--- src/rtl/display_scan.sv ---
// 4-digit BCD display scanner: double-buffers a value, steps the digit index for
// the anode decoder, and registers active-low segment/dp data aligned to it.
module display_scan #(
  parameter int unsigned DIV_WIDTH = 16,
  parameter int unsigned DIV_MAX   = 49999,
  parameter int unsigned LZ_BLANK  = 1
) (
  input  logic        clk,
  input  logic        rst_n,
  input  logic        load,
  input  logic [15:0] value_in,
  input  logic [3:0]  dp_in,
  input  logic        blank,
  output logic [1:0]  digit_sel,
  output logic [6:0]  seg_n,
  output logic        dp_n,
  output logic        load_ack,
  output logic        frame_start
);

  localparam int unsigned VAL_W = 16;
  localparam int unsigned DP_W  = 4;

  logic [DIV_WIDTH-1:0] cnt;
  logic [VAL_W-1:0]     active_val;
  logic [VAL_W-1:0]     pend_val;
  logic [DP_W-1:0]      active_dp;
  logic [DP_W-1:0]      pend_dp;
  logic                 pend;

  logic       tick;
  logic       boundary;
  logic [3:0] nib;
  logic       lz;
  logic [6:0] seg_c;
  logic       dp_c;

  function automatic logic [6:0] bcd_to_seg(input logic [3:0] d);
    logic [6:0] s;
    case (d)
      4'd0:    s = 7'h40;
      4'd1:    s = 7'h79;
      4'd2:    s = 7'h24;
      4'd3:    s = 7'h30;
      4'd4:    s = 7'h19;
      4'd5:    s = 7'h12;
      4'd6:    s = 7'h02;
      4'd7:    s = 7'h78;
      4'd8:    s = 7'h00;
      4'd9:    s = 7'h10;
      default: s = 7'h3F;
    endcase
    return s;
  endfunction

  assign tick     = (cnt == DIV_WIDTH'(DIV_MAX));
  assign boundary = tick && (digit_sel == 2'd3);

  // Select the current nibble and decide whether it is a leading zero.
  always_comb begin
    nib = 4'd0;
    lz  = 1'b0;
    case (digit_sel)
      2'd0: nib = active_val[3:0];
      2'd1: begin
        nib = active_val[7:4];
        lz  = (active_val[15:4] == 12'd0);
      end
      2'd2: begin
        nib = active_val[11:8];
        lz  = (active_val[15:8] == 8'd0);
      end
      default: begin
        nib = active_val[15:12];
        lz  = (active_val[15:12] == 4'd0);
      end
    endcase

    seg_c = bcd_to_seg(nib);
    if (blank || (lz && (LZ_BLANK != 0))) begin
      seg_c = 7'h7F;
    end
    dp_c = blank | ~active_dp[digit_sel];
  end

  always_ff @(posedge clk or negedge rst_n) begin
    if (!rst_n) begin
      cnt         <= '0;
      digit_sel   <= 2'd0;
      active_val  <= '0;
      active_dp   <= '0;
      pend_val    <= '0;
      pend_dp     <= '0;
      pend        <= 1'b0;
      seg_n       <= 7'h7F;
      dp_n        <= 1'b1;
      load_ack    <= 1'b0;
      frame_start <= 1'b0;
    end else begin
      cnt         <= tick ? '0 : cnt + DIV_WIDTH'(1);
      frame_start <= boundary;
      load_ack    <= boundary && pend;
      seg_n       <= seg_c;
      dp_n        <= dp_c;

      if (tick) begin
        digit_sel <= 2'(digit_sel + 2'd1);
      end

      // A boundary commits the value pending before this edge; a coincident
      // load becomes the new pending value for the following frame.
      if (boundary && pend) begin
        active_val <= pend_val;
        active_dp  <= pend_dp;
      end

      if (load) begin
        pend_val <= value_in;
        pend_dp  <= dp_in;
        pend     <= 1'b1;
      end else if (boundary) begin
        pend     <= 1'b0;
      end
    end
  end

endmodule

--- config.mk ---
export PLATFORM = ihp-sg13g2
export DESIGN_NAME = display_scan
export DESIGN_NICKNAME = d
export VERILOG_FILES = /design/src/rtl/display_scan.sv
export SDC_FILE = /design/constraint.sdc
export NUM_CORES = 1
export LEC_CHECK = 0
export ABC_CLOCK_PERIOD_IN_PS = 1400
export BUFFER_PORTS_ARGS = -buffer_cell sg13g2_buf_4
export CAP_MARGIN = 15
export CORE_ASPECT_RATIO = 1.2
export CORE_MARGIN = 24
export CORE_UTILIZATION = 40
export CTS_CLUSTER_DIAMETER = 100
export DETAILED_ROUTE_END_ITERATION = 7
export HOLD_SLACK_MARGIN = 0.02
export PLACE_DENSITY = 0.67
export SYNTH_ARGS = -nofsm -noshare
export SYNTH_HDL_FRONTEND = slang
export SYNTH_SLANG_ARGS = --single-unit
--- constraint.sdc ---
create_clock -name clk -period 1.4 [get_ports clk]
set_input_delay 0.14 -clock clk [delete_from_list [all_inputs] [get_ports clk]]
set_output_delay 0.14 -clock clk [all_outputs]
set_load 0.02 [all_outputs]
--- ihp-sg13g2_excerpts/config.mk ---
# Excerpt of ihp-sg13g2/config.mk
# The design's config.mk overrides what is set with ?=.
export DONT_USE_CELLS += \
sg13g2_lgcp_1 \
sg13g2_sighold \
sg13g2_slgcp_1 \
sg13g2_dfrbp_2
export MIN_ROUTING_LAYER    ?= Metal2
export MAX_ROUTING_LAYER    ?= Metal5
--- ihp-sg13g2_excerpts/tech.lef ---
# Excerpt of ihp-sg13g2/lef/sg13g2_tech.lef
LAYER Metal2
  TYPE ROUTING ;
  DIRECTION VERTICAL ;
  PITCH 0.48 ;
  WIDTH 0.20 ;
END Metal2
LAYER Metal3
  TYPE ROUTING ;
  DIRECTION HORIZONTAL ;
  PITCH 0.42 ;
  WIDTH 0.20 ;
END Metal3
LAYER Metal4
  TYPE ROUTING ;
  DIRECTION VERTICAL ;
  PITCH 0.48 ;
  WIDTH 0.20 ;
END Metal4
LAYER Metal5
  TYPE ROUTING ;
  DIRECTION HORIZONTAL ;
  PITCH 0.42 ;
  WIDTH 0.20 ;
END Metal5
# Excerpt of ihp-sg13g2/lef/sg13g2_stdcell.lef
SITE CoreSite
  CLASS CORE ;
  SIZE 0.48 BY 3.78 ;
END CoreSite
--- ihp-sg13g2_excerpts/setRC.tcl ---
# Excerpt of ihp-sg13g2/setRC.tcl
# Resistance in kohm and capacitance in pF, per um of wire. Final timing uses extracted values instead.
set_layer_rc -layer Metal2 -resistance 2.53519E-03 -capacitance 1.69121E-04
set_layer_rc -layer Metal3 -resistance 1.54329E-03 -capacitance 1.82832E-04
set_layer_rc -layer Metal4 -resistance 6.31424E-04 -capacitance 1.66454E-04
set_layer_rc -layer Metal5 -resistance 6.84051E-04 -capacitance 8.57431E-05
set_wire_rc -signal -resistance 2.07259E-03 -capacitance 1.73072E-04
set_wire_rc -clock -resistance 2.48603E-03 -capacitance 1.44812E-04
--- ihp-sg13g2_excerpts/cells.lib ---
/* An excerpt, not the whole library; the values are those that the flow read. It holds, for a
   selection of cell families, the type with the most instances after synthesis (run 1). It also
   covers part of the worst setup path after synthesis (run 1). Delay tables are given for some arcs
   of that path. Of an arc's conditions, only those that set its delay on the path are kept. Other
   cells, attributes and tables are omitted. */
/* ihp-sg13g2/lib/sg13g2_stdcell_typ_1p20V_25C.lib */
library (sg13g2_stdcell_typ_1p20V_25C) {
  delay_model : table_lookup;
  capacitive_load_unit (1,pf);
  leakage_power_unit : "1pW";
  time_unit : "1ns";
  voltage_unit : "1V";
  nom_temperature : 25;
  nom_voltage : 1.2;
  operating_conditions (sg13g2_stdcell_typ_1p20V_25C) {
    process : 1;
    temperature : 25;
    voltage : 1.2;
  }
  lu_table_template (TIMING_DELAY_7x7ds1) {
    variable_1 : input_net_transition;
    variable_2 : total_output_net_capacitance;
  }
  cell (sg13g2_dfrbpq_1) {
    area : 48.9888;
    cell_leakage_power : 510.516;
    pin (Q) {
      direction : "output";
      function : "IQ";
      timing () {
        related_pin : "CLK";
        timing_sense : non_unate;
        timing_type : rising_edge;
        cell_rise (TIMING_DELAY_7x7ds1) {
          index_1 ("0.0186, 0.0966, 0.174, 0.3294, 0.6408, 1.263, 2.5074");
          index_2 ("0.001, 0.0234, 0.039, 0.0648, 0.108, 0.18, 0.3");
          values ( \
            "0.156312, 0.221556, 0.264872, 0.336742, 0.456284, 0.655461, 0.98727", \
            "0.193883, 0.259702, 0.303134, 0.374646, 0.494267, 0.693571, 1.02603", \
            "0.219552, 0.28525, 0.328671, 0.400172, 0.519756, 0.718981, 1.05283", \
            "0.258003, 0.323679, 0.367198, 0.438686, 0.558207, 0.75734, 1.0894", \
            "0.313349, 0.378983, 0.422406, 0.494019, 0.613563, 0.812697, 1.14462", \
            "0.389671, 0.455303, 0.498808, 0.570266, 0.689911, 0.889149, 1.22102", \
            "0.492522, 0.55849, 0.601935, 0.673454, 0.793027, 0.992345, 1.32417" \
          );
        }
      }
    }
    pin (CLK) {
      direction : "input";
      capacitance : 0.00276968;
      rise_capacitance : 0.00296935;
      fall_capacitance : 0.00253673;
    }
    pin (D) {
      direction : "input";
      capacitance : 0.00141962;
      rise_capacitance : 0.00140953;
      fall_capacitance : 0.00142972;
    }
    pin (RESET_B) {
      direction : "input";
      capacitance : 0.00508666;
      rise_capacitance : 0.00509659;
      fall_capacitance : 0.00507838;
    }
    ff (IQ,IQN) {
      clear : "RESET_B'";
      clocked_on : "CLK";
      next_state : "D";
    }
  }
  cell (sg13g2_inv_1) {
    area : 5.4432;
    cell_leakage_power : 63.0032;
    pin (Y) {
      direction : "output";
      function : "!(A)";
    }
    pin (A) {
      direction : "input";
      capacitance : 0.00286745;
      rise_capacitance : 0.0029192;
      fall_capacitance : 0.00281571;
    }
  }
  cell (sg13g2_mux2_1) {
    area : 18.144;
    cell_leakage_power : 246.339;
    pin (X) {
      direction : "output";
      function : "(!S*A0)+(S*A1)";
    }
    pin (A0) {
      direction : "input";
      capacitance : 0.00278055;
      rise_capacitance : 0.00282301;
      fall_capacitance : 0.00273808;
    }
    pin (A1) {
      direction : "input";
      capacitance : 0.00288461;
      rise_capacitance : 0.0029269;
      fall_capacitance : 0.00284232;
    }
    pin (S) {
      direction : "input";
      capacitance : 0.00505031;
      rise_capacitance : 0.00509659;
      fall_capacitance : 0.00500403;
    }
  }
  cell (sg13g2_nand2_1) {
    area : 7.2576;
    cell_leakage_power : 81.2456;
    pin (Y) {
      direction : "output";
      function : "!(A*B)";
    }
    pin (A) {
      direction : "input";
      capacitance : 0.00288593;
      rise_capacitance : 0.00292764;
      fall_capacitance : 0.00284422;
    }
    pin (B) {
      direction : "input";
      capacitance : 0.00297812;
      rise_capacitance : 0.00309603;
      fall_capacitance : 0.0028602;
    }
  }
  cell (sg13g2_o21ai_1) {
    area : 9.072;
    pin (Y) {
      direction : "output";
      function : "!((A1+A2)*B1)";
      timing () {
        related_pin : "B1";
        timing_sense : negative_unate;
        timing_type : combinational;
        when : "(!A1 * A2)";
        cell_fall (TIMING_DELAY_7x7ds1) {
          index_1 ("0.0186, 0.0966, 0.174, 0.3294, 0.6408, 1.263, 2.5074");
          index_2 ("0.001, 0.0234, 0.039, 0.0648, 0.108, 0.18, 0.3");
          values ( \
            "0.0305325, 0.125421, 0.189685, 0.295857, 0.473533, 0.769475, 1.2627", \
            "0.0513187, 0.164905, 0.230136, 0.336448, 0.514298, 0.81075, 1.30396", \
            "0.0623565, 0.198658, 0.268314, 0.376429, 0.554242, 0.850408, 1.34397", \
            "0.0764785, 0.250706, 0.332275, 0.450627, 0.633447, 0.929889, 1.42266", \
            "0.0946925, 0.325776, 0.429484, 0.57201, 0.778373, 1.08925, 1.58432", \
            "0.116567, 0.429012, 0.565673, 0.750947, 1.00547, 1.36629, 1.89842", \
            "0.139551, 0.558188, 0.747135, 0.995308, 1.33004, 1.78661, 2.42144" \
          );
        }
      }
    }
    pin (A1) {
      direction : "input";
      capacitance : 0.00337155;
      rise_capacitance : 0.00346418;
      fall_capacitance : 0.00327892;
    }
    pin (A2) {
      direction : "input";
      capacitance : 0.0033406;
      rise_capacitance : 0.00352754;
      fall_capacitance : 0.00315366;
    }
    pin (B1) {
      direction : "input";
      capacitance : 0.00320963;
      rise_capacitance : 0.00329962;
      fall_capacitance : 0.00311964;
    }
  }
}
Yosys cells after proc, flatten, opt, wreduce, memory -nomap -nowiden
Memories as Yosys holds them, arrays and structs flattened.
Cells that the tools add are included.
{"block": "word_totals", "latch_bits": 0, "regBits": 69, "output_inout_bits": 12, "mem_bits_rw": 0, "romBits": 112, "wordCells": 37, "mem_count": 1}
{"memory": "(name not given)", "words": 16, "word_bits": 7, "read_ports": 1, "rd_ports_with_merged_regs": 0, "write_ports": 0, "line_no": "40", "text": "case (d)"}
{"block": "classes", "mux": 8, "n_eq_ne": 4, "order_cmp": 1, "bitwise": 2, "addsub": 2, "n_reduce_logical": 8, "n_shift": 0, "mul": 0, "n_div": 0}
{"op": "$add 16x1->16 const B", "n": 1}
{"op": "$eq 16x16->1 const B", "n": 1}
{"op": "$mux 16", "n": 1}
{"op": "$logic_not 12->1", "n": 1}
{"op": "$pmux 4 s3", "n": 1}
{"op": "$logic_not 8->1", "n": 1}
{"op": "$mux 7", "n": 1}
{"op": "$eq 2x2->1 const B", "n": 2}
{"op": "$logic_not 4->1", "n": 1}
{"op": "$lt 2x3->1 const B", "n": 1}
{"op": "$mux 1", "n": 3}
{"op": "$pmux 1 s3", "n": 1}
{"op": "$add 2x1->2 const B", "n": 1}
{"op": "$bmux 1 s2", "n": 1}
{"op": "$eq 2x1->1 const B", "n": 1}
{"op": "$logic_and 1x1->1", "n": 2}
{"op": "$logic_not 2->1", "n": 1}
{"op": "$reduce_bool 2->1", "n": 1}
{"op": "$logic_or 1x1->1", "n": 1}
{"op": "$not 1->1", "n": 1}
{"op": "$or 1x1->1", "n": 1}

Longest topological paths before layout
Gate-level depths: netlist (run 1).
{"block": "logic_depth", "depth_word": 4, "depth_mapped": 6}

Worst setup path before layout (run 1)
No wires, ideal clock.
{"block": "synth_timing", "kind": "register to register", "from": "register digit_sel[1]", "to": "register seg_n[3]", "stages_incl_launch_ff": 7, "path_slack_ps": 164, "period_less_slack_ps": 1236, "required_time_ps": 1261, "path_buffers": 2, "t_arrival_ps": 1097, "cell_sequence": "dfrbpq_1 buf_2 mux4_1 buf_1 o21ai_1 o21ai_1 nor4_1"}
{"block": "synth_via", "elab_chain_cells": 4, "word_cells_on_any_way": 8}
{"element": "start: declaration", "line_no": "14", "text": "output logic [1:0] digit_sel,"}
{"element": "start signal: assignment", "line_no": "107", "text": "digit_sel <= 2'(digit_sel + 2'd1);"}
{"element": "$eq 2x2->1 (tied with other cells)", "line_no": "63", "text": "case (digit_sel)"}
{"element": "$pmux 4 s3 or $pmux 1 s3 (tied branches)", "line_no": "63"}
{"element": "$mem_v2 16x7 or $logic_or 1x1->1 (tied branches)"}
{"element": "$mux 7 (*)", "line_no": "80", "text": "if (blank || (lz && (LZ_BLANK != 0))) begin"}
{"element": "end signal: assignment", "line_no": "103", "text": "seg_n <= seg_c;"}
{"element": "end: declaration", "line_no": "15", "text": "output logic [6:0] seg_n,"}
Every way passes the cells marked *; elsewhere a longest branch is shown, timed or not.
A chain may end at the register's enable or synchronous reset.

Worst setup path after layout (run 1)
{"block": "layout_timing", "from": "register cnt[12]", "to": "register active_dp[3]"}
{"block": "layout_via", "elab_chain_cells": 3}
{"element": "start: declaration", "line_no": "24", "text": "logic [DIV_WIDTH-1:0] cnt;"}
{"element": "start signal: assignment", "line_no": "100", "text": "cnt <= tick ? '0 : cnt + DIV_WIDTH'(1);"}
{"element": "$eq 16x16->1", "line_no": "56", "text": "assign tick = (cnt == DIV_WIDTH'(DIV_MAX));"}
{"element": "$logic_and 1x1->1", "line_no": "57", "text": "assign boundary = tick && (digit_sel == 2'd3);"}
{"element": "$logic_and 1x1->1", "line_no": "112", "text": "if (boundary && pend) begin"}
{"element": "end signal: assignment", "line_no": "114", "text": "active_dp <= pend_dp;"}
{"element": "end: declaration", "line_no": "27", "text": "logic [DP_W-1:0] active_dp;"}
Every way passes these cells.

Use of the excerpt's cells after synthesis (run 1)
{"cell": "dfrbpq_1", "n": 69, "total_area_um2": 3380.2}
{"cell": "mux2_1", "n": 40, "total_area_um2": 725.8}
{"cell": "inv_1", "n": 17, "total_area_um2": 92.5}
{"cell": "nand2_1", "n": 15, "total_area_um2": 108.9}
{"cell": "o21ai_1", "n": 8, "total_area_um2": 72.6}
{"cell": "other types (21)", "n": 91, "total_area_um2": 1114.0}
{"cell": "all cells", "n": 240, "total_area_um2": 5494.0}

Cell delays on the worst setup path before layout (run 1)
No wires, ideal clock.
{"block": "synth_launch", "kind": "register to register", "launch_clk_at_ns": 0.0000}
{"cell": "dfrbpq_1", "pins": "CLK -> Q", "edges": "rise -> rise", "input_slew_ns": 0.0000, "fanout": 2, "load_pF": 0.0227, "arc_delay_ns": 0.2103}
{"cell": "buf_2", "pins": "A -> X", "edges": "rise -> rise", "input_slew_ns": 0.1003, "fanout": 8, "load_pF": 0.0559, "arc_delay_ns": 0.1788}
{"cell": "mux4_1", "pins": "S0 -> X", "edges": "rise -> fall", "input_slew_ns": 0.1229, "fanout": 5, "load_pF": 0.0125, "arc_delay_ns": 0.2844}
{"cell": "buf_1", "pins": "A -> X", "edges": "fall -> fall", "input_slew_ns": 0.0680, "fanout": 10, "load_pF": 0.0293, "arc_delay_ns": 0.1427}
{"cell": "o21ai_1", "pins": "A1 -> Y", "edges": "fall -> rise", "input_slew_ns": 0.0976, "fanout": 1, "load_pF": 0.0033, "arc_delay_ns": 0.1121}
{"cell": "o21ai_1", "pins": "B1 -> Y", "edges": "rise -> fall", "input_slew_ns": 0.0795, "fanout": 1, "load_pF": 0.0030, "arc_delay_ns": 0.0563}
{"cell": "nor4_1", "pins": "C -> Y", "edges": "fall -> rise", "input_slew_ns": 0.0505, "fanout": 1, "load_pF": 0.0014, "arc_delay_ns": 0.1123}
{"block": "synth_path_end", "t_arrival_ns": 1.0970, "required_time_ns": 1.2611, "path_slack_ns": 0.1641}

==> results of run 1 <==
[registers in the layout, summed over array words and instances (netlist names)]
register     flops
digit_sel        2
dp_n             1
pend_val        16
active_val      16
seg_n            7
active_dp        4
frame_start      1
load_ack         1
pend_dp          4
pend             1
cnt             16
[kinds of logic (layout without fill, tap and decap cells)]
| kind of cell | after synthesis | after routing | synth area share |
|---|---|---|---|
| buf+inv | 27 | 136 | 0.0330 |
| mux | 45 | 45 | 0.167 |
| compound gates | 22 | 22 | 0.0406 |
| xor+xnor | 14 | 14 | 0.0370 |
| simple gates | 63 | 63 | 0.107 |
| flops | 69 | 69 | 0.615 |
[layout make-up]
class / count / share of cell area
Sequential cell: 69 / 0.484
Multi-Input combinational cell: 144 / 0.276
Timing Repair Buffer: 91 / 0.162
Clock buffer: 17 / 0.0561
Inverter: 17 / 0.0132
Clock inverter: 11 / 0.00856
[power groups by stage]
stage | sequential, mW | combinational, mW | clock, mW
6_report | 2.72 | 0.176 | 1.43
5_1_grt | 2.73 | 0.191 | 1.54
4_1_cts | 2.72 | 0.175 | 1.45
3_5_place_dp | 2.75 | 0.136 | 0
3_3_place_gp | 2.75 | 0.134 | 0
2_1_floorplan | 2.74 | 0.0519 | 0
[metal layers]
metal	up-vias	GRT usage	wire length, um
Metal1	1109	-	-
Metal4	0	0	94
Metal5	-	0	0
Metal2	857	0.120	4660
Metal3	20	0.0700	3580
[cells in the mapped netlist]
cell	n	area share
a221oi_1	3	0.0079
nand3_1	5	0.0083
nand2_1	15	0.020
a21oi_1	9	0.015
inv_1	17	0.017
buf_4	2	0.0053
or2_1	7	0.012
nor4_2	1	0.0040
nor4_1	8	0.016
nand4_1	5	0.0099
nor3_1	2	0.0033
xnor2_1	10	0.026
nor2b_1	1	0.0017
a21o_1	2	0.0046
nand3b_1	1	0.0023
xor2_1	4	0.011
nor2_1	7	0.0092
mux4_1	5	0.035
and2_1	2	0.0033
mux2_1	40	0.13
dfrbpq_1	69	0.62
nand2b_1	4	0.0066
o21ai_1	8	0.013
or3_1	5	0.012
buf_2	1	0.0017
buf_1	7	0.0092
[timing repair]
| action | in CTS | in global routing |
|---|---|---|
| endpoints found under the setup margin | 0 | 16 |
| hold buffers | 22 | 1 |
| gates resized for setup | 0 | 1 |
| hold endpoints to repair | 29 | 4 |
| setup buffers | 0 | 1 |
[final timing paths]
check                                   from                  endpoint  slack, ns
max                        cnt[12]$_DFF_PN0_  active_dp[3]$_DFFE_PN0P_       0.12
min                        cnt[13]$_DFF_PN0_         cnt[13]$_DFF_PN0_       0.29
max reg2reg                cnt[12]$_DFF_PN0_  active_dp[3]$_DFFE_PN0P_       0.12
min reg2reg                cnt[13]$_DFF_PN0_         cnt[13]$_DFF_PN0_       0.29
max in group asynchronous              rst_n  pend_val[14]$_DFFE_PN0P_       0.58
min in group asynchronous              rst_n         cnt[14]$_DFF_PN0_       0.39
[per-stage QoR]
step                total power [mW]  hold slack, ns  area (um2)   util
finish                          4.33           0.292        6990  0.526
global route                    4.46           0.317        6990  0.526
CTS                             4.35          0.0292        6970  0.524
floorplan                       2.79           0.193        5490      -
detailed placement              2.88           0.285        6150  0.463
global placement                2.88           0.283        6150  0.463
==> implementation parameters, run 1 <==
Parameter                              Value

Clock tree
  Number of buffers inserted during clock tree synthesis ... 17
  Number of sinks handled by clock tree synthesis ... 69
  Clk slew on worst S/H paths ... 0.03 ns
  TritonCTS clock tree ... built
  Cell chosen for the clock root ... buf_4
  Later-pin clock latency in the skew report ... 0.33 ns
  H-tree depth ... 4
  Maximum buffer depth of the clock tree ... 2

STA
  Max-fanout violation count ... 1
  Total count of max-transition violations in the final report ... 0
  Final hold viol count ... 0
  Max_slew headroom ... 0.859
  Maximum clock skew at final layout ... 0.00356 ns
  Worst-margin pin slew ... 0.354 ns
  Final Worst Setup Slack ... 0.125 ns
  Fmax ... 784 MHz
  Final sum of negative setup slack ... 0 ns
  Crit path time final ... 1.28 ns
  Final-report setup violation count ... 0
  RSZ-0062 raised after global routing ... no
  Period utilization ... 0.911

Global route
  Overflow left after global routing ... 0
  First-pass GRT wire length ... 13.8 mm
  Total routing resource utilization after global routing ... 0.0460
  Largest net degree at the start of global routing ... 17
  Antenna violations before repair ... 0
  Vias in the first global route ... 2222

Yosys
  Syn nets ... 264
  Sequential area share after synthesis ... 0.615
  Count of synthesis-stage warnings from yosys ... 1
  Yosys cell types ... 26
  Netlist Area Pre-Place ... 0.00549 mm2
  Syn_area_per_cell ... 22.9 um2
  Synthesized netlist cell count ... 240
  Count of state elements after synthesis ... 69

Flow run
  Number of violations of the max-capacitance limit ... 0

Critical path
  CP required ... 1.62 ns
  Arrival time of data at the critical path endpoint ... 1.49 ns
  Series of cell instances along the critical path ... or2_1 > nor4_1 > nand4_1 > buf_2 > buf_1 > mux2_1
  Endpoint class of the critical path ... register
  Critical Setup Path Class ... register to register
  Top Family by Delay on Critical Path ... simple AND/OR/NAND/NOR gates
  CP max-delay cell ... dfrbpq_1
  Stages on the worst setup path ... 6
  Reg2Reg Depth ... 6
  Critical-path maximum fanout ... 6
  Critical path buffers and inverters ... 2
  Kind of start point of the critical path ... register
  CP max stage delay ... 0.21 ns

Power
  Fraction of power consumed by combinational cells ... 0.041
  Worst VDD drop ... 7650 uV
  Net switching power ... 0.625 mW
  Sw Share ... 0.145
  Internal Dissipation ... 3.70 mW
  Relative contribution of sequential cells to total power ... 0.629
  Power Dens Cells ... 619 mW/mm2
  Clock network fraction of total power ... 0.330
  Leakage power ... 443 nW

Placed design
  HPWL after DPL ... 6.06 mm
  Placement-stage worst setup slack ... 0.0823 ns
  Count of input and output buffers ... 35
  Final weighted congestion of routability-driven global placement ... 0.497
  Total instance count after detailed placement ... 297

Die
  CORE AREA ... 0.0133 mm2
  Total I/O pin count ... 36
  Die extent in y ... 176 um
  Row cnt ... 33
  Overall die area ... 0.0273 mm2
  Chip width ... 155 um
  Initial core utilization ... 0.413
  Tapcells ... 0

Hold path
  Class of the tightest hold or removal check ... register to register
  Cells on Worst Hold Path ... 1

Drt
  Antenna Violating Nets Remaining ... 0
  Total wirelength of the detailed-routed design ... 8.34 mm
  Routed WL per cell ... 23.9 um
  # DRC ... 0
  Via count ... 1986
  Length of the first detailed-routing pass in iterations ... 4
  1st-iter DRT viols ... 138
  Vias per inst ... 5.69

Finish
  Relative area change from synthesis to final layout ... 27.2%
  Area taken by multi-input logic gates ... 0.00193 mm2
  Share of cells above drive strength 1 ... 0.160
  Most frequent cells in the layout ... dfrbpq_1, mux2_1, buf_4
  Most common cell after layout, fill and taps aside ... dfrbpq_1
  Count of non-filler cells in the finished layout ... 349
  Layout Nets ... 364
  Sequential cell area in the final layout ... 0.00338 mm2
  Number of inserted filler cells in the final layout ... 731
  Antenna diode instance count ... 0

Status
  Failing checks ... fanout limit
  Status ... finished with violations
No activity file was read; power rests on OpenSTA's default activity.
==> run 2, diff against run 1 <==
- ABC_AREA: not set -> 1
==> run 2 against run 1 <==
  * The flow still finishes with violations (fanout limit)
  * Die area down 2.4%
  * Clock skew about the same
  * Final area down 1.4%
  * Critical endpoint is now cnt[15]$_DFF_PN0_
  * Sequential power about the same
  * Synthesized cell count up 27%
==> implementation parameters, run 2 <==
Parameter                              Value

Drt
  Vias per inst ... 5.34 (was 5.69)
  Routed WL per cell ... 19.9 um (was 23.9 um)
  Length of the first detailed-routing pass in iterations ... 4 (unchanged)
  1st-iter DRT viols ... 130 (was 138)
  Antenna Violating Nets Remaining ... 0 (unchanged)
  DR WL Metal3 ... 3.45 mm (was 3.58 mm)
  Via count ... 2231 (was 1986)
  # DRC ... 0 (unchanged)
  Metal2 routed wirelength after detailed routing ... 4.64 mm (was 4.66 mm)
  Metal4 wire length ... 226 um (was 94 um)
  Total wirelength of the detailed-routed design ... 8.32 mm (was 8.34 mm)

Placed design
  Final weighted congestion of routability-driven global placement ... 0.477 (was 0.497)
  HPWL after DPL ... 6.29 mm (was 6.06 mm)
  Count of input and output buffers ... 35 (unchanged)

Yosys
  Syn nets ... 328 (was 264)
  Most used standard cells in the synthesized netlist ... dfrbpq_1, nand2_1, inv_1 (was dfrbpq_1, mux2_1, inv_1)
  Count of synthesis-stage warnings from yosys ... 1 (unchanged)
  Synthesized netlist cell count ... 304 (was 240)
  Ys flop type ... dfrbpq_1 (unchanged)
  Most frequent cell after synthesis ... dfrbpq_1 (unchanged)
  Most area-consuming cells after synthesis ... dfrbpq_1, o21ai_1, nand2_1 (was dfrbpq_1, mux2_1, mux4_1)
  Fraction of synthesized cell area taken by the top area cell type ... 0.637 (was 0.615)
  Syn_area_per_cell ... 17.5 um2 (was 22.9 um2)
  Dominant cell type by area after synthesis ... dfrbpq_1 (unchanged)
  Yosys cell types ... 22 (was 26)
  Count of state elements after synthesis ... 69 (unchanged)
  Sequential area share after synthesis ... 0.637 (was 0.615)
  Netlist Area Pre-Place ... 0.00531 mm2 (was 0.00549 mm2)

Die
  Tapcells ... 0 (unchanged)
  CORE AREA ... 0.0127 mm2 (was 0.0133 mm2)
  Die extent in y ... 174 um (was 176 um)
  Total I/O pin count ... 36 (unchanged)
  Row cnt ... 32 (was 33)
  Overall die area ... 0.0267 mm2 (was 0.0273 mm2)
  Initial core utilization ... 0.417 (was 0.413)
  Chip width ... 153 um (was 155 um)

STA
  Max-fanout violation count ... 1 (unchanged)
  Fmax ... 755 MHz (was 784 MHz)
  Total count of max-transition violations in the final report ... 0 (unchanged)
  Final hold viol count ... 0 (unchanged)
  Max_slew headroom ... 0.911 (was 0.859)
  Minimum hold slack ... 0.0912 ns (was 0.292 ns)
  Crit path time final ... 1.32 ns (was 1.28 ns)
  Worst-margin pin slew ... 0.224 ns (was 0.354 ns)
  Maximum clock skew at final layout ... 0.00380 ns (was 0.00356 ns)
  Final sum of negative setup slack ... 0 ns (unchanged)
  RSZ-0062 raised after global routing ... yes (was no)
  Final-report setup violation count ... 0 (unchanged)
  Period utilization ... 0.946 (was 0.911)

Critical path
  Top Family by Delay on Critical Path ... simple AND/OR/NAND/NOR gates (unchanged)
  Critical-path maximum fanout ... 4 (was 6)
  CP max-delay cell ... dfrbpq_2 (was dfrbpq_1)
  Arrival time of data at the critical path endpoint ... 1.54 ns (was 1.49 ns)
  Critical path buffers and inverters ... 0 (was 2)
  Reg2Reg Depth ... 9 (was 6)
  Worst reg2reg setup slack ... 0.08 ns (was 0.12 ns)
  Critical register-to-register path endpoint ... cnt[15]$_DFF_PN0_ (was active_dp[3]$_DFFE_PN0P_)
  Kind of start point of the critical path ... register (unchanged)
  Startpoint of the lowest-slack register-to-register path ... cnt[1]$_DFF_PN0_ (was cnt[12]$_DFF_PN0_)
  CP required ... 1.61 ns (was 1.62 ns)
  CP max stage delay ... 0.19 ns (was 0.21 ns)
  Series of cell instances along the critical path ... nand2_2 > nor3_2 > nand4_1 > nor3_2 > nand3_1 > nor3_2 > nand2_2 > nand2b_2 > nor2b_2 (was or2_1 > nor4_1 > nand4_1 > buf_2 > buf_1 > mux2_1)
  Endpoint class of the critical path ... register (unchanged)
  Crit-path most repeated cell ... nor3_2
  Critical Setup Path Class ... register to register (unchanged)

Clock tree
  Number of sinks handled by clock tree synthesis ... 69 (unchanged)
  Number of buffers inserted during clock tree synthesis ... 17 (unchanged)
  H-tree depth ... 4 (unchanged)
  Later-pin clock latency in the skew report ... 0.33 ns (about the same)
  TritonCTS clock tree ... built (unchanged)
  Cell chosen for the clock root ... buf_4 (unchanged)
  Maximum buffer depth of the clock tree ... 2 (unchanged)
  Clk slew on worst S/H paths ... 0.03 ns (about the same)

Finish
  Biggest regs ... active_val (16), cnt (16), pend_val (16) (unchanged)
  Most frequent cells in the layout ... dfrbpq_1, inv_1, nand2_1 (was dfrbpq_1, mux2_1, buf_4)
  Share of cells above drive strength 1 ... 0.175 (was 0.160)
  Number of inserted filler cells in the final layout ... 685 (was 731)
  Antenna diode instance count ... 0 (unchanged)
  Layout Nets ... 433 (was 364)
  Most common cell after layout, fill and taps aside ... dfrbpq_1 (unchanged)
  Relative area change from synthesis to final layout ... 29.9% (was 27.2%)

Hold path
  End point of the most critical hold path ... pend_val[15]$_DFFE_PN0P_ (was cnt[13]$_DFF_PN0_)
  Beginning of the worst hold path ... load (was cnt[13]$_DFF_PN0_)
  Cells on Worst Hold Path ... 4 (was 1)
  Class of the tightest hold or removal check ... primary input to register (was register to register)

Power
  Relative contribution of sequential cells to total power ... 0.628 (was 0.629)
  Post-layout total power ... 4.32 mW (was 4.33 mW)
  Fraction of power consumed by combinational cells ... 0.042 (was 0.041)
  Power Dens Cells ... 626 mW/mm2 (was 619 mW/mm2)
  Internal Dissipation ... 3.68 mW (was 3.70 mW)
  Leakage power ... 415 nW (was 443 nW)
  Sw Share ... 0.146 (was 0.145)
  Net switching power ... 0.632 mW (was 0.625 mW)
  Worst VDD drop ... 11700 uV (was 7650 uV)
  Clock network fraction of total power ... 0.330 (about the same)

Status
  Failing checks ... fanout limit (unchanged)
  Status ... finished with violations (unchanged)

Global route
  Overflow left after global routing ... 0 (unchanged)
  First-pass GRT wire length ... 13.8 mm (about the same)
  Antenna violations before repair ... 0 (unchanged)
  Largest net degree at the start of global routing ... 17 (unchanged)
  Total routing resource utilization after global routing ... 0.0465 (was 0.0460)
  Vias in the first global route ... 2285 (was 2222)

Flow run
  Number of violations of the max-capacitance limit ... 0 (unchanged)
==> run 2: changes by cell type after synthesis, sizes merged, moves of 9 or more <==
| cell | change |
|---|---|
| inv | +30 |
| nor2 | +9 |
| a22oi | +9 |
| nand2 | +39 |
| mux2 | -40 |
| nor3 | +13 |
| o21ai | +37 |
==> run 2: how the worst max path moves through the flow <==
stage,cells past startpoint,start,slack [ns],endpoint
final,9,cnt[1]$_DFF_PN0_,0.08,cnt[15]$_DFF_PN0_
after global routing,9,cnt[1]$_DFF_PN0_,-0.07,cnt[15]$_DFF_PN0_
after CTS,9,cnt[0]$_DFF_PN0_,0.05,cnt[15]$_DFF_PN0_
after detailed placement,8,digit_sel[0]$_DFFE_PN0P_,0.01,seg_n[4]$_DFF_PN1_
after global placement,8,digit_sel[0]$_DFFE_PN0P_,0.07,seg_n[4]$_DFF_PN1_
after floorplan,9,cnt[0]$_DFF_PN0_,-0.02,cnt[15]$_DFF_PN0_
==> run 2: kinds of logic after synthesis <==
| family | share of synthesized area |
|---|---|
| compound gates | 0.110 |
| xor+xnor | 0.0192 |
| buf+inv | 0.0619 |
| flops | 0.637 |
| simple gates | 0.172 |
==> run 2: metrics by stage <==
stage / std cells / setup WS (ns) / cell area, um2 / util
4_1_cts: 411 / 0.0492 / 6820 / 0.536
3_5_place_dp: 360 / 0.0117 / 5980 / 0.470
3_3_place_gp: 360 / 0.0677 / 5980 / 0.470
2_1_floorplan: 304 / -0.0151 / 5310 / -
6_report: 418 / 0.0751 / 6890 / 0.542
5_1_grt: 418 / -0.0671 / 6890 / 0.542
==> run 2: final cells by class <==
type,count,area (um2),area share
Sequential cell,69,3390,0.491
Multi-Input combinational cell,178,1620,0.235
Timing Repair Buffer,96,1170,0.170
Clock buffer,17,392,0.0569
Inverter,47,258,0.0374
Clock inverter,11,59.9,0.00869
==> run 2: power by group through the flow <==
stage | combinational (mW) | clock (mW) | sequential [mW]
after detailed placement | 0.145 | 0 | 2.73
after floorplan | 0.0534 | 0 | 2.73
final | 0.183 | 1.42 | 2.71
after CTS | 0.186 | 1.45 | 2.71
after global placement | 0.142 | 0 | 2.73
after global routing | 0.205 | 1.54 | 2.71
==> run 2: worst min-delay path, stage by stage <==
cell and delay [ns]:
buf_4 0.07, buf_1 0.10, nand2_1 0.04, o21ai_1 0.04
==> run 2: layer usage <==
layer | vias to the layer above | part of all wire | global-route usage
Metal4 | 0 | 0.027 | 0
Metal5 | - | 0 | 0
Metal1 | 1260 | - | -
Metal2 | 921 | 0.56 | 0.117
Metal3 | 50 | 0.41 | 0.0738
==> run 2: what timing repair did <==
action | CTS | global route
gates resized for setup | 1 | 8
setup buffers | 0 | 7
pin swaps | 0 | 7
endpoints found under the setup margin | 1 | 17
endpoints found under the hold margin | 25 | 0
gates cloned | 0 | 0
hold buffers | 23 | 0
